File: src/rtl/turfio_bidir_pkg.sv
// Shared types and line constants for the TURFIO bidirectional command/response scheduler.
package turfio_bidir_pkg;

  typedef enum logic [3:0] {
    IDLE,
    PRE0,
    PRE1,
    PRE2,
    DATA,
    TURN_IN,
    POST,
    RESP,
    TURN_OUT
  } state_t;

  localparam logic [4:0] PREAMBLE  = 5'b10101;
  localparam logic [3:0] POSTAMBLE = 4'b1110;

endpackage

File: src/rtl/turfio_rr_arb2.sv
// Two-requester round-robin arbiter; the pointer only moves when a grant is taken.
module turfio_rr_arb2 (
  input  logic       rxclk_i,
  input  logic       rst_i,
  input  logic [1:0] req_i,
  input  logic       gnt_en_i,
  output logic [1:0] grant_o
);

  logic ptr;

  always_comb begin
    grant_o = 2'b00;
    unique case (req_i)
      2'b01:   grant_o = 2'b01;
      2'b10:   grant_o = 2'b10;
      2'b11:   grant_o = ptr ? 2'b10 : 2'b01;
      default: grant_o = 2'b00;
    endcase
  end

  // ptr=1 favours bit 1, so granting bit 0 hands priority to bit 1 and vice versa
  always_ff @(posedge rxclk_i) begin
    if (rst_i) begin
      ptr <= 1'b0;
    end else if (gnt_en_i && (grant_o != 2'b00)) begin
      ptr <= grant_o[0];
    end
  end

endmodule

File: src/rtl/turfio_bidir_sched.sv
// Half-duplex line scheduler: decodes preamble+command, then optionally turns the line
// around and drives postamble+response for the round-robin selected requester.
module turfio_bidir_sched
  import turfio_bidir_pkg::*;
#(
  parameter int NBITS     = 32,
  parameter int TURN_CLKS = 128
) (
  input  logic             rxclk_i,
  input  logic             rst_i,
  input  logic             rx_bit_i,
  output logic             tx_bit_o,
  output logic             tx_tri_o,
  output logic [NBITS-1:0] cmd_data_o,
  output logic             cmd_valid_o,
  output logic             pre_err_o,
  input  logic [1:0]       req_i,
  input  logic [NBITS-1:0] resp0_i,
  input  logic [NBITS-1:0] resp1_i,
  output logic [1:0]       ack_o
);

  localparam int BCW = $clog2(NBITS) + 1;
  localparam int TCW = $clog2(TURN_CLKS) + 1;
  localparam logic [BCW-1:0] BIT_LAST  = BCW'(NBITS - 1);
  localparam logic [BCW-1:0] POST_LAST = BCW'(3);
  localparam logic [TCW-1:0] TURN_LAST = TCW'(TURN_CLKS - 1);
  localparam logic [TCW-1:0] TURN_REL  = TCW'(TURN_CLKS - 2);

  state_t           state;
  logic [BCW-1:0]   bit_cnt;
  logic [TCW-1:0]   turn_cnt;
  logic             edge_q;
  logic [1:0]       grant;
  logic [1:0]       grant_q;
  logic [NBITS-1:0] rx_sr;
  logic [NBITS-1:0] resp_sr;
  logic             last_data;
  logic             gnt_en;

  assign last_data = (state == DATA) && (bit_cnt == BIT_LAST);
  assign gnt_en    = last_data && (req_i != 2'b00);

  turfio_rr_arb2 u_arb (
    .rxclk_i  (rxclk_i),
    .rst_i    (rst_i),
    .req_i    (req_i),
    .gnt_en_i (gnt_en),
    .grant_o  (grant)
  );

  // Datapath shift registers carry no reset; the FSM decides when they matter.
  always_ff @(posedge rxclk_i) begin
    if (state == DATA) begin
      rx_sr <= {rx_sr[NBITS-2:0], rx_bit_i};
    end
    if (gnt_en) begin
      resp_sr <= grant[1] ? resp1_i : resp0_i;
    end else if (((state == POST) && (bit_cnt == POST_LAST)) || (state == RESP)) begin
      resp_sr <= {resp_sr[NBITS-2:0], 1'b0};
    end
  end

  always_ff @(posedge rxclk_i) begin
    if (rst_i) begin
      state       <= IDLE;
      bit_cnt     <= '0;
      turn_cnt    <= '0;
      edge_q      <= 1'b1;
      tx_tri_o    <= 1'b1;
      tx_bit_o    <= 1'b1;
      cmd_data_o  <= '0;
      cmd_valid_o <= 1'b0;
      pre_err_o   <= 1'b0;
      ack_o       <= 2'b00;
      grant_q     <= 2'b00;
    end else begin
      cmd_valid_o <= 1'b0;
      pre_err_o   <= 1'b0;
      ack_o       <= 2'b00;
      bit_cnt     <= bit_cnt + 1'b1;
      turn_cnt    <= turn_cnt + 1'b1;
      // The edge register only follows the line while we are listening.
      if (state inside {IDLE, PRE0, PRE1, PRE2, DATA}) begin
        edge_q <= rx_bit_i;
      end

      unique case (state)
        IDLE: begin
          if (edge_q && !rx_bit_i) begin
            state <= PRE0; bit_cnt <= '0; turn_cnt <= '0;
          end
        end
        PRE0, PRE1, PRE2: begin
          bit_cnt  <= '0;
          turn_cnt <= '0;
          if (rx_bit_i != PREAMBLE[2'(PRE2 - state)]) begin
            state     <= IDLE;
            pre_err_o <= 1'b1;
          end else begin
            state <= (state == PRE0) ? PRE1 : (state == PRE1) ? PRE2 : DATA;
          end
        end
        DATA: begin
          if (last_data) begin
            cmd_data_o  <= {rx_sr[NBITS-2:0], rx_bit_i};
            cmd_valid_o <= 1'b1;
            bit_cnt     <= '0;
            turn_cnt    <= '0;
            if (req_i == 2'b00) begin
              state <= IDLE;
            end else begin
              grant_q <= grant;
              state   <= TURN_IN;
            end
          end
        end
        TURN_IN: begin
          if (turn_cnt == TURN_LAST) begin
            state <= POST; bit_cnt <= '0; turn_cnt <= '0;
            tx_tri_o <= 1'b0;
            tx_bit_o <= POSTAMBLE[3];
          end
        end
        POST: begin
          if (bit_cnt == POST_LAST) begin
            state <= RESP; bit_cnt <= '0; turn_cnt <= '0;
            tx_bit_o <= resp_sr[NBITS-1];
          end else begin
            tx_bit_o <= POSTAMBLE[2'd2 - bit_cnt[1:0]];
          end
        end
        RESP: begin
          if (bit_cnt == BIT_LAST) begin
            state <= TURN_OUT; bit_cnt <= '0; turn_cnt <= '0;
            tx_bit_o <= 1'b1;
            ack_o    <= grant_q;
          end else begin
            tx_bit_o <= resp_sr[NBITS-1];
          end
        end
        TURN_OUT: begin
          if (turn_cnt == TURN_REL) begin
            tx_tri_o <= 1'b1;
          end
          if (turn_cnt == TURN_LAST) begin
            state <= IDLE; bit_cnt <= '0; turn_cnt <= '0;
            edge_q <= 1'b1;
          end
        end
        default: begin
          state <= IDLE; bit_cnt <= '0; turn_cnt <= '0;
        end
      endcase
    end
  end

endmodule

File: config.mk
export PLATFORM = ihp-sg13g2
export DESIGN_NAME = turfio_bidir_sched
export DESIGN_NICKNAME = d
export VERILOG_FILES = /design/src/rtl/turfio_bidir_pkg.sv /design/src/rtl/turfio_rr_arb2.sv /design/src/rtl/turfio_bidir_sched.sv
export SDC_FILE = /design/constraint.sdc
export NUM_CORES = 1
export LEC_CHECK = 0
export BUFFER_PORTS_ARGS = -buffer_cell sg13g2_buf_2
export CORE_MARGIN = 24
export CORE_UTILIZATION = 61
export DETAILED_ROUTE_END_ITERATION = 7
export PLACE_DENSITY = 0.9
export SLEW_MARGIN = 0
export SYNTH_ARGS = -nofsm -noshare
export SYNTH_HDL_FRONTEND = slang
export SYNTH_HIERARCHICAL = 1
export SYNTH_SLANG_ARGS = --single-unit
File: constraint.sdc
create_clock -name rxclk_i -period 2.8 [get_ports rxclk_i]
set_clock_uncertainty 0.05 [all_clocks]
set_input_delay 0.84 -clock rxclk_i [delete_from_list [all_inputs] [get_ports rxclk_i]]
set_output_delay 0.84 -clock rxclk_i [all_outputs]
set_load 0.05 [all_outputs]
# Word level (Yosys, flattened, before mapping)
# Index checks and enable logic that the tools add are counted.
# word_totals
reg_bits	123
input_bits	69
out_inout_bits	38
wordCells	117
# op_classes
n_addsub	4
magnitude_cmp	2
eq_ne	23
muxes	44
bitwise_logic	5
n_reduce_logical	25
# ops
op	n
$mux 32	3
$mux 8	5
$pmux 8 s5	1
$mux 6	5
$pmux 6 s5	1
$pmux 4 s7	1
$mux 4	6
$eq 4x3->1 const B	4
$eq 8x7->1 const B	2
$mux 1	12
$mux 3	4
$ne 2x2->1 const B	5
$add 8x1->8 const B	1
$eq 4x2->1 const B	2
$reduce_bool 2->1	4
$add 6x1->6 const B	1
$eq 6x2->1 const B	1
$eq 6x5->1 const B	1
$pmux 2 s3	1
$reduce_and 3->1	2
$reduce_and 6->1	1
$reduce_or 2->1	3
$reduce_or 3->1	2
$logic_and 1x1->1	5
other kinds (21)	30

# Logic depth before layout (Yosys ltp)
# Gate-level depths: netlist of run 1.
# depth
ltp_word	6
ltp_mapped	9
depth_no_buf	6

# Modules after synthesis
# Netlist of run 1, hierarchy kept.
# by_module_without_submodules
mod	n_inst	cells_per_inst	area_per_inst_um2	seq_area_each_um2
turfio_bidir_sched	1	567	10569.4	5976.6
turfio_rr_arb2	1	10	125.2	49.0

# Least setup slack after synthesis of run 1
# OpenSTA, ideal clock, no wires.
# synth_path
path_type	input port to flip-flop
start	input port req_i[0]
end	register resp_sr[10]
setup_time_ns	0.122
arrival_time_ns	1.612
t_required_ns	2.628
path_slack_ns	1.016
path_stages	7
path_buffers	2
cell_sequence	nand2b_1 -> and2_1 -> buf_1 -> buf_1 -> mux2_1 -> a22oi_1 -> o21ai_1
# synth_between
elab_chain_cells	4
word_cells_on_any_way	9
cone_classes	3 x eq/ne; 3 x mux; 3 x reduce/logical
# synth_lines
element	line_no	source
from (decl)	turfio_bidir_sched.sv:17	input logic [1:0] req_i,
$eq 2x2->1 or $eq 2x1->1 (tied branches)	turfio_rr_arb2.sv:14	unique case (req_i)
$pmux 2 s3 (*)	turfio_rr_arb2.sv:14	
named net grant[1]	turfio_bidir_sched.sv:34	logic [1:0] grant;
$mux 32 (*)	turfio_bidir_sched.sv:58	resp_sr <= grant[1] ? resp1_i : resp0_i;
$mux 32 (*)	turfio_bidir_sched.sv:57	if (gnt_en) begin
to (signal assigned)	turfio_bidir_sched.sv:58	
to (signal assigned)	turfio_bidir_sched.sv:60	resp_sr <= {resp_sr[NBITS-2:0], 1'b0};
to (decl)	turfio_bidir_sched.sv:37	logic [NBITS-1:0] resp_sr;
# Mark *: on every way through the listed nets, which the timed path passes. The rest lies on a longest branch.
# A chain may end at the register's enable or synchronous reset.

# Final worst setup path of run 1
# layout_path
start	register state[0]
end	register cmd_data_o[22]
# layout_between
elab_chain_cells	3
# layout_lines
element	line_no	source
from (decl)	turfio_bidir_sched.sv:30	state_t state;
from (signal assigned)	turfio_bidir_sched.sv:101	state <= (state == PRE0) ? PRE1 : (state == PRE1) ? PRE2 : DATA;
$eq 4x3->1 (*)	turfio_bidir_sched.sv:41, turfio_bidir_sched.sv:88	
$logic_and 1x1->1	turfio_bidir_sched.sv:41	assign last_data = (state == DATA) && (bit_cnt == BIT_LAST);
$reduce_and 2->1 (no source line) (*)	--	
to (signal assigned)	turfio_bidir_sched.sv:106	cmd_data_o <= {rx_sr[NBITS-2:0], rx_bit_i};
to (decl)	turfio_bidir_sched.sv:14	output logic [NBITS-1:0] cmd_data_o,
# Mark *: on every way between the ends. The rest lies on a longest branch, timed or not.

==> results of run 1 <==
synth_stat cells, drive strengths merged (8+ instances only):
| master | count |
|---|---|
| dfrbpq | 123 |
| nand2 | 84 |
| mux2 | 69 |
| a21oi | 45 |
| o21ai | 44 |
| buf | 43 |
| inv | 38 |
| a22oi | 33 |
| nor2 | 29 |
| nand2b | 13 |
| nor2b | 8 |
routing by layer:
metal	up-vias	GRT usage	part of all wire
Metal1	2501	-	-
Metal2	2194	0.254	0.57
Metal3	199	0.121	0.38
Metal4	0	0.00675	0.058
Metal5	-	0	0
worst register-to-register path, delay by kind of cell (launching register included):
kind / cells / stage delay [ps]
AOI/OAI and AO/OA: 1 / 100
buffers and inverters: 4 / 860
DFF: 1 / 260
and+or+nand+nor: 4 / 540
worst max path at each step:
stage	to	cells past startpoint	slack (ps)
after floorplan	resp_sr[10]	7	1020
after global placement	resp_sr[29]	8	730
after detailed placement	resp_sr[25]	8	610
after CTS	cmd_data_o[22]	9	890
after global routing	cmd_data_o[22]	9	710
final	cmd_data_o[22]	9	870
sequential cells by signal, indices dropped and copies added, names as in the netlist:
name,cells
cmd_valid_o,1
ack_o,2
cmd_data_o,32
state,4
edge_q,1
rx_sr,31
grant_q,2
bit_cnt,6
turn_cnt,8
tx_bit_o,1
tx_tri_o,1
pre_err_o,1
resp_sr,32
u_arb/ptr,1
final cells by class:
class	count	area, um2
clock inverter	5	27.2
clock buffer	49	856
inverter	38	207
tie	123	893
multi-input combinational	371	3990
timing repair buffer	150	1280
fill	649	3680
sequential	123	6030
cells by family after synthesis:
logic type	count (synthesis)
buffers and inverters	81
DFF	123
other	2
xor gates and xnor gates	7
muxes	69
AOI/OAI and AO/OA	127
and+or+nand+nor	168
power by group through the flow:
stage | clock [W] | combinational, W | sequential, W
CTS | 0.00138 | 0.000559 | 0.00285
global route | 0.00147 | 0.000626 | 0.00287
finish | 0.00137 | 0.000566 | 0.00285
global placement | 0 | 0.000526 | 0.00286
floorplan | 0 | 0.000463 | 0.00282
detailed placement | 0 | 0.000550 | 0.00287
stage by stage:
stage | util | setup slack, ps | instances | total power, W
3_3_place_gp | 0.731 | 731 | 805 | 0.00338
4_1_cts | 0.783 | 888 | 859 | 0.00479
3_5_place_dp | 0.731 | 612 | 805 | 0.00342
6_report | 0.783 | 867 | 859 | 0.00479
5_1_grt | 0.783 | 712 | 859 | 0.00497
2_1_floorplan | - | 1020 | 698 | 0.00328
==> impl_metrics.env, run 1 <==
export IMPL_die_h_um=180
export IMPL_clockBufferDepth=3
export IMPL_start_util=0.630
export IMPL_critPathTopFamily="buffers and inverters"
export IMPL_cts_root_buf="buf_4"
export IMPL_synth_comb_area_leader="simple AND/OR/NAND/NOR gates"
export IMPL_period_needed_ps=1930
export IMPL_drc_errors=0
export IMPL_fanout_violations=1
export IMPL_grt_setup_unrepaired="no"
export IMPL_final_cell_mix="123 x dfrbpq_1, 123 x tiehi, 106 x buf_2"
export IMPL_power_switching_w=0.000930
export IMPL_yosys_area_top_type="dfrbpq_1"
export IMPL_power_density_nw_per_um2=360
export IMPL_final_max_slew_viol_count=0
export IMPL_synth_cell_types=35
export IMPL_final_area_um2=13300
export IMPL_hold_path_class="reg -> reg"
export IMPL_r2r_end="cmd_data_o[22]"
export IMPL_die_area_um2=32500
export IMPL_htreeDepth=5
export IMPL_crit_path_end_kind="flop"
export IMPL_metal3WireLength_um=8310
export IMPL_p_leak_nw=321
export IMPL_clk_pin_slew_ps=40
export IMPL_die_w_um=180
export IMPL_vias=4894
export IMPL_rows=34
export IMPL_clk_latency_ps=420
export IMPL_crit_chain="nor2_1 -> nand2_1 -> buf_1 -> or2_1 -> buf_1 -> buf_1 -> buf_1 -> nand2_1 -> a21oi_1"
export IMPL_first_global_vias=5039
export IMPL_cap_violations=0
export IMPL_pwr_share_comb=0.118
export IMPL_p_int_w=0.00386
export IMPL_drt_iter0_drc=318
export IMPL_drive_above_1_share=0.191
export IMPL_clkPwrFrac=0.286
export IMPL_routedLengthmetal2_um=12500
export IMPL_synth_xor_area_share=0.00950
export IMPL_dpl_hpwl_um=16000
export IMPL_dr_pass1_iters=4
export IMPL_r2r_setup_slack_ps=870
export IMPL_cts_buffers=49
export IMPL_arrival_ps=2170
export IMPL_cp_common_cell="buf_1"
export IMPL_ios=107
export IMPL_grt_max_degree=17
export IMPL_ys_seq_area_frac=0.563
export IMPL_antenna_found_initial=0
export IMPL_fin_crit_sh=0.690
export IMPL_dpl_cell_area_um2=12400
export IMPL_hold_ws_ps=247
export IMPL_synthToLayoutAreaGrowth_pct=24.2
export IMPL_timing_fmax_ghz=0.517
export IMPL_track_usage=0.0914
export IMPL_cp_startpoint="state[0]"
export IMPL_cts_sinks=123
export IMPL_hold_buffers=0
export IMPL_critPathKind="reg -> reg"
export IMPL_reg2regPathDepth=9
export IMPL_antenna_cells=0
export IMPL_synth_top_cell_area_share=0.563
export IMPL_tightest_slew_ps=327
export IMPL_synthMuxAreaShare=0.117
export IMPL_grt_overflow=0
export IMPL_synth_simple_area_share=0.131
export IMPL_cts_repair_resize_count=0
export IMPL_crit_path_start_kind="flop"
export IMPL_synth_flop_cell="dfrbpq_1"
export IMPL_max_stage_delay_ps=260
export IMPL_relSlewSlack=0.870
export IMPL_routed_wl_um=22100
export IMPL_gp_congestion=0.559
export IMPL_status="finished, violations left"
export IMPL_core_um2=17000
export IMPL_avgSynthCellArea_um2=18.5
export IMPL_wl_per_cell_um=25.8
export IMPL_synth_warnings=4
export IMPL_ys_ff_latch=123
export IMPL_cp_max_fo=8
export IMPL_cp_data_required_time_ps=3040
export IMPL_viasPerCell=5.70
export IMPL_hold_depth=2
export IMPL_hold_viol_final=0
export IMPL_cts_setup_buffers=0
export IMPL_grt_first_pass_wirelength_um=34700
export IMPL_syn_inst=577
export IMPL_hold_path_endpoint="cmd_data_o[16]"
export IMPL_seqPwrFrac=0.596
export IMPL_fin_setup_tns_ps=0
export IMPL_tritoncts="built"
export IMPL_setup_viol=0
export IMPL_fin_nets=925
export IMPL_min_from="cmd_data_o[16]"
export IMPL_syn_area_um2=10700
export IMPL_portBuffers=106
export IMPL_cpMaxStageDelayCell="dfrbpq_1"
export IMPL_cp_num_buf_inv=4
export IMPL_metal4_length_um=1280
export IMPL_ir_drop_v=0.00686
export IMPL_synth_compound_area_frac=0.116
export IMPL_synth_area_leaders="dfrbpq_1 56%, mux2_1 12%, nand2_1 5.6%"
export IMPL_n_tap_cell=0
export IMPL_violations="max-fanout violations"
export IMPL_drtAntennaViolNets=0
export IMPL_r2r_start="state[0]"
export IMPL_switching_share=0.194
No activity file was read; power rests on OpenSTA's default activity.
==> run 2, diff against run 1 <==
--- a/config.mk
+++ b/config.mk
@@ -5,11 +5,12 @@
 export SDC_FILE = /design/constraint.sdc
 export NUM_CORES = 1
 export LEC_CHECK = 0
+export ABC_AREA = 1
 export BUFFER_PORTS_ARGS = -buffer_cell sg13g2_buf_2
 export CORE_MARGIN = 24
-export CORE_UTILIZATION = 61
+export CORE_UTILIZATION = 57
 export DETAILED_ROUTE_END_ITERATION = 7
-export PLACE_DENSITY = 0.9
+export PLACE_DENSITY = 0.84
 export SLEW_MARGIN = 0
 export SYNTH_ARGS = -nofsm -noshare
 export SYNTH_HDL_FRONTEND = slang
==> constraint.sdc (replaced) <==
create_clock -name rxclk_i -period 1.95 [get_ports rxclk_i]
set_clock_uncertainty 0.05 [all_clocks]
set_input_delay 0.585 -clock rxclk_i [delete_from_list [all_inputs] [get_ports rxclk_i]]
set_output_delay 0.585 -clock rxclk_i [all_outputs]
set_load 0.05 [all_outputs]
==> impl_metrics.env, run 2 <==
export IMPL_synth_top_cell_area_share=0.541
export IMPL_violations="max-fanout violations"
export IMPL_switching_share=0.196
export IMPL_track_usage=0.0825
export IMPL_hold_buffers=0
export IMPL_yosys_area_top_type="dfrbpq_1"
export IMPL_fin_util=0.762
export IMPL_status="finished, violations left"
export IMPL_grt_setup_unrepaired="no"
export IMPL_die_h_um=188
export IMPL_avgSynthCellArea_um2=15.8
export IMPL_ir_drop_v=0.00769
export IMPL_fin_setup_tns_ps=0
export IMPL_rows=36
export IMPL_layout_cells_most_common="nand2_1"
export IMPL_first_global_vias=5329
export IMPL_drive_above_1_share=0.212
export IMPL_drtAntennaViolNets=0
export IMPL_synth_common_cells="141 x nand2_1, 123 x dfrbpq_1, 101 x o21ai_1"
export IMPL_hold_viol_final=0
export IMPL_n_fill_cell=808
export IMPL_cpMaxStageDelayCell="dfrbpq_1"
export IMPL_fin_nets=1072
export IMPL_viasPerCell=5.14
export IMPL_antenna_cells=0
export IMPL_hold_path_class="reg -> reg"
export IMPL_cp_max_fo=8
export IMPL_p_int_w=0.00687
export IMPL_ys_ff_latch=123
export IMPL_arrival_ps=1810
export IMPL_crit_path_start_kind="flop"
export IMPL_fin_crit_sh=0.843
export IMPL_clk_latency_ps=370
export IMPL_cts_repair_resize_count=0
export IMPL_grt_first_pass_wirelength_um=34400
export IMPL_dpl_cell_area_um2=12900
export IMPL_grt_max_degree=17
export IMPL_dpl_hpwl_um=15900
export IMPL_antenna_found_initial=0
export IMPL_htreeDepth=5
export IMPL_cap_violations=0
export IMPL_cp_data_required_time_ps=2120
export IMPL_final_area_um2=14500
export IMPL_critPathTopFamily="simple AND/OR/NAND/NOR gates"
export IMPL_cts_buffers=49
export IMPL_drc_errors=0
export IMPL_final_cell_mix="141 x nand2_1, 123 x dfrbpq_1, 123 x tiehi"
export IMPL_cts_sinks=123
export IMPL_synth_warnings=4
export IMPL_power_switching_w=0.00168
export IMPL_critPathKind="reg -> reg"
export IMPL_fanout_violations=1
export IMPL_wl_per_cell_um=21.4
export IMPL_grt_overflow=0
export IMPL_p_leak_nw=388
export IMPL_cts_root_buf="buf_8"
export IMPL_cp_common_cell="nand2_2"
export IMPL_portBuffers=106
export IMPL_final_max_slew_viol_count=0
export IMPL_tritoncts="built"
export IMPL_synthToLayoutAreaGrowth_pct=30.0
export IMPL_synth_flop_cell="dfrbpq_1"
export IMPL_clkPwrFrac=0.398
export IMPL_clk_pin_slew_ps=20
export IMPL_die_w_um=188
export IMPL_power_density_nw_per_um2=590
export IMPL_start_util=0.586
export IMPL_synth_cell_types=30
export IMPL_n_tap_cell=0
export IMPL_ios=107
export IMPL_finalPower_w=0.00855
export IMPL_relSlewSlack=0.906
export IMPL_tightest_slew_ps=237
export IMPL_routed_wl_um=21600
export IMPL_top_regs="cmd_data_o (32), resp_sr (32), rx_sr (31)"
export IMPL_max_stage_delay_ps=210
export IMPL_vias=5168
export IMPL_timing_fmax_ghz=0.608
export IMPL_seqPwrFrac=0.496
export IMPL_ys_seq_area_frac=0.541
export IMPL_syn_inst=707
export IMPL_dr_pass1_iters=5
export IMPL_setup_viol=0
export IMPL_gp_congestion=0.514
export IMPL_core_um2=19000
export IMPL_drt_iter0_drc=272
export IMPL_clockBufferDepth=3
export IMPL_period_needed_ps=1640
export IMPL_crit_chain="nand2_2 -> inv_4 -> nand4_1 -> nor2_2 -> nand2_2 -> buf_1 -> inv_4 -> nand2_2 -> buf_1 -> o21ai_1"
export IMPL_cp_num_buf_inv=4
export IMPL_syn_area_um2=11100
export IMPL_crit_path_end_kind="flop"
export IMPL_yosysMostFrequentCell="nand2_1"
export IMPL_cts_setup_buffers=0
export IMPL_pwr_share_comb=0.106
export IMPL_die_area_um2=35300
export IMPL_synth_area_leaders="dfrbpq_1 54%, nand2_1 9.2%, o21ai_1 8.2%"
-- run 2: cell types whose count changed after synthesis, sizes merged, moves of 5 or more --
cell / change
a21oi: -32
nand2b: +53
nor2: +9
buf: -5
nand3: +77
o21ai: +57
a22oi: -33
mux2: -69
nand2: +65
inv: +26
-- run 2: layer usage --
layer | vias up | GRT usage | routed length (um) | share of wire
Metal4 | 4 | 0.000622 | 617 | 0.029
Metal5 | - | 0 | 35 | 0.0016
Metal2 | 2206 | 0.221 | 12300 | 0.57
Metal3 | 104 | 0.120 | 8660 | 0.40
Metal1 | 2854 | - | - | -
-- run 2: cell families after synthesis --
kind of cell	share of synthesized area
and+or+nand+nor	0.285
DFF	0.541
AOI/OAI and AO/OA	0.0933
buffers and inverters	0.0767
xor gates and xnor gates	0.00261
other	0.00130
-- run 2: power by group through the flow --
stage	clock (W)	sequential (W)	combinational (W)
finish	0.00340	0.00424	0.000905
global route	0.00356	0.00428	0.00102
CTS	0.00343	0.00424	0.000898
detailed placement	0	0.00426	0.000887
global placement	0	0.00425	0.000860
floorplan	0	0.00422	0.000686
-- run 2: final timing paths --
path / start / endpoint / slack, ps / cells after the start
max reg2reg: bit_cnt[0] / cmd_data_o[4] / 310 / 10
max: bit_cnt[0] / cmd_data_o[4] / 310 / 10
min reg2reg: grant_q[0] / ack_o[0] / 220 / 1
min: grant_q[0] / ack_o[0] / 220 / 1
-- run 2: worst register-to-register path, delay by kind of cell, from the launching register on --
kind	cells	stage delay, ps
AO/OA/AOI/OAI	1	130
flip-flops	1	210
buffers and inverters	4	500
AND/OR/NAND/NOR	5	630
-- run 2: layout make-up --
| cell class | instances | area, um2 | share of cell area |
|---|---|---|---|
| tie cells | 123 | 893 | 0.0616 |
| clock inverters | 5 | 27.2 | 0.00188 |
| multi-input cells | 480 | 4250 | 0.293 |
| clock buffers | 49 | 1500 | 0.104 |
| repair buffers | 162 | 1420 | 0.0977 |
| inverters | 64 | 368 | 0.0254 |
| flip-flops and latches | 123 | 6030 | 0.416 |
-- run 2: through the flow --
stage,hold slack [ps],std cells,setup slack [ps]
2_1_floorplan,208,828,527
3_3_place_gp,220,952,265
3_5_place_dp,220,952,212
4_1_cts,227,1006,313
5_1_grt,242,1006,182
6_report,223,1006,306
==> run 3, diff against run 2 <==
--- a/config.mk
+++ b/config.mk
@@ -8,9 +8,9 @@
 export ABC_AREA = 1
 export BUFFER_PORTS_ARGS = -buffer_cell sg13g2_buf_2
 export CORE_MARGIN = 24
-export CORE_UTILIZATION = 57
+export CORE_UTILIZATION = 51
 export DETAILED_ROUTE_END_ITERATION = 7
-export PLACE_DENSITY = 0.84
+export PLACE_DENSITY = 0.8
 export SLEW_MARGIN = 0
 export SYNTH_ARGS = -nofsm -noshare
 export SYNTH_HDL_FRONTEND = slang
==> constraint.sdc (replaced) <==
create_clock -name rxclk_i -period 1.3 [get_ports rxclk_i]
set_clock_uncertainty 0.05 [all_clocks]
set_input_delay 0.39 -clock rxclk_i [delete_from_list [all_inputs] [get_ports rxclk_i]]
set_output_delay 0.39 -clock rxclk_i [all_outputs]
set_load 0.05 [all_outputs]
==> impl_metrics.env, run 3 (synthesis results as in run 2) <==
export IMPL_violations="max-fanout violations, negative setup slack"
export IMPL_power_switching_w=0.00262
export IMPL_setup_viol=49
export IMPL_clkPwrFrac=0.391
export IMPL_routed_wl_um=24000
export IMPL_cts_root_buf="buf_8"
export IMPL_power_density_nw_per_um2=837
export IMPL_drc_errors=0
export IMPL_portBuffers=106
export IMPL_crit_path_end_kind="flop"
export IMPL_core_um2=21200
export IMPL_wl_per_cell_um=22.5
export IMPL_drive_above_1_share=0.257
export IMPL_clk_latency_ps=370
export IMPL_rows=38
export IMPL_cts_buffers=49
export IMPL_instances_no_fill=1065
export IMPL_antenna_cells=0
export IMPL_first_global_vias=5549
export IMPL_tritoncts="built"
export IMPL_top_regs="cmd_data_o (32), resp_sr (32), rx_sr (31)"
export IMPL_drtAntennaViolNets=0
export IMPL_n_tap_cell=0
export IMPL_die_h_um=196
export IMPL_ir_drop_v=0.0284
export IMPL_switching_share=0.201
export IMPL_dr_pass1_iters=5
export IMPL_relSlewSlack=0.926
export IMPL_cts_sinks=123
export IMPL_critPathKind="reg -> reg"
export IMPL_crit_path_start_kind="flop"
export IMPL_dpl_hpwl_um=16500
export IMPL_fin_util=0.736
export IMPL_fin_crit_sh=1.09
export IMPL_hold_buffers=0
export IMPL_grt_overflow=0
export IMPL_synthToLayoutAreaGrowth_pct=39.7
export IMPL_grt_setup_unrepaired="yes"
export IMPL_die_area_um2=38300
export IMPL_status="finished, violations left"
export IMPL_final_cell_mix="136 x nand2_1, 134 x buf_2, 123 x tiehi"
export IMPL_timing_fmax_ghz=0.706
export IMPL_seqPwrFrac=0.488
export IMPL_htreeDepth=5
export IMPL_vias=5626
export IMPL_start_util=0.526
export IMPL_hold_viol_final=0
export IMPL_p_int_w=0.0104
export IMPL_die_w_um=196
export IMPL_clk_pin_slew_ps=20
export IMPL_place_inst=985
export IMPL_ios=107
export IMPL_period_needed_ps=1420
export IMPL_cp_max_fo=5
export IMPL_n_fill_cell=872
export IMPL_gp_congestion=0.568
export IMPL_drt_iter0_drc=355
export IMPL_final_max_slew_viol_count=0
export IMPL_layout_cells_most_common="nand2_1"
export IMPL_hold_path_class="in -> reg"
export IMPL_cp_data_required_time_ps=1470
export IMPL_track_usage=0.0799
export IMPL_p_leak_nw=491
export IMPL_arrival_ps=1590
export IMPL_tightest_slew_ps=185
export IMPL_fanout_violations=1
export IMPL_clockBufferDepth=3
export IMPL_pwr_share_comb=0.121
export IMPL_grt_max_degree=17
export IMPL_viasPerCell=5.28
export IMPL_grt_first_pass_wirelength_um=35900
export IMPL_fin_nets=1131
export IMPL_layout_setup_ws_ps=-117
export IMPL_antenna_found_initial=0
export IMPL_pre_cts_ws_ps=-43.1
export IMPL_cap_violations=0
==> run 3: changes by cell type in the layout (fill, tap and decap cells not counted), sizes merged <==
cell / before / now
buf: 211 / 270
==> run 3: metrics by stage <==
stage	cell area (um2)	TNS [ps]	hold slack, ps	total power, W
3_5_place_dp	13400	-793	224	0.00782
5_1_grt	15600	-5180	206	0.0135
6_report	15600	-2390	209	0.0130
2_1_floorplan	12000	0	208	0.00736
4_1_cts	15100	-72.3	194	0.0130
3_3_place_gp	13400	-21.9	221	0.00776
==> run 3: worst paths after layout <==
check / cells past startpoint / start / slack (ps) / to
worst min register to register: 1 / grant_q[1] / 220 / ack_o[1]
worst max register to register: 12 / bit_cnt[0] / -120 / cmd_data_o[15]
worst min-delay path: 3 / rx_bit_i / 210 / cmd_data_o[0]
worst max-delay path: 12 / bit_cnt[0] / -120 / cmd_data_o[15]
==> run 3: layout make-up <==
class                           instances  area (um2)  area share
Clock buffer                           49        1500      0.0966
Clock inverter                          5        27.2     0.00175
Inverter                               64         374      0.0240
Multi-Input combinational cell        480        4290       0.276
Sequential cell                       123        6030       0.387
Tie cell                              123         893      0.0573
Timing Repair Buffer                  221        2450       0.157
==> run 3: what timing repair did <==
action,CTS,global route
setup endpoints to repair,64,108
pin swaps,5,30
resized for setup,4,47
setup buffers,19,10
==> run 3: power by group through the flow <==
stage	clock, W	sequential, W	combinational (W)
after floorplan	0	0.00633	0.00103
after global placement	0	0.00636	0.00139
after detailed placement	0	0.00638	0.00144
after CTS	0.00513	0.00635	0.00148
after global routing	0.00533	0.00642	0.00176
final	0.00509	0.00636	0.00158
==> run 3: routing by layer <==
| metal | track usage | vias to the layer above | routed length, um |
|---|---|---|---|
| Metal1 | - | 2987 | - |
| Metal2 | 0.212 | 2489 | 13600 |
| Metal3 | 0.117 | 150 | 9420 |
| Metal4 | 0.000802 | 0 | 942 |
| Metal5 | 0 | - | 0 |
==> run 3: critical path: stages (launching register included) <==
cell and delay (ps):
dfrbpq_2 190, nand2_2 70, inv_4 40, nand4_1 130, buf_1 110, nor2_2 90, nand2_2 100, buf_8 100
inv_4 30, nand2_2 70, buf_8 110, buf_8 80, o21ai_1 120
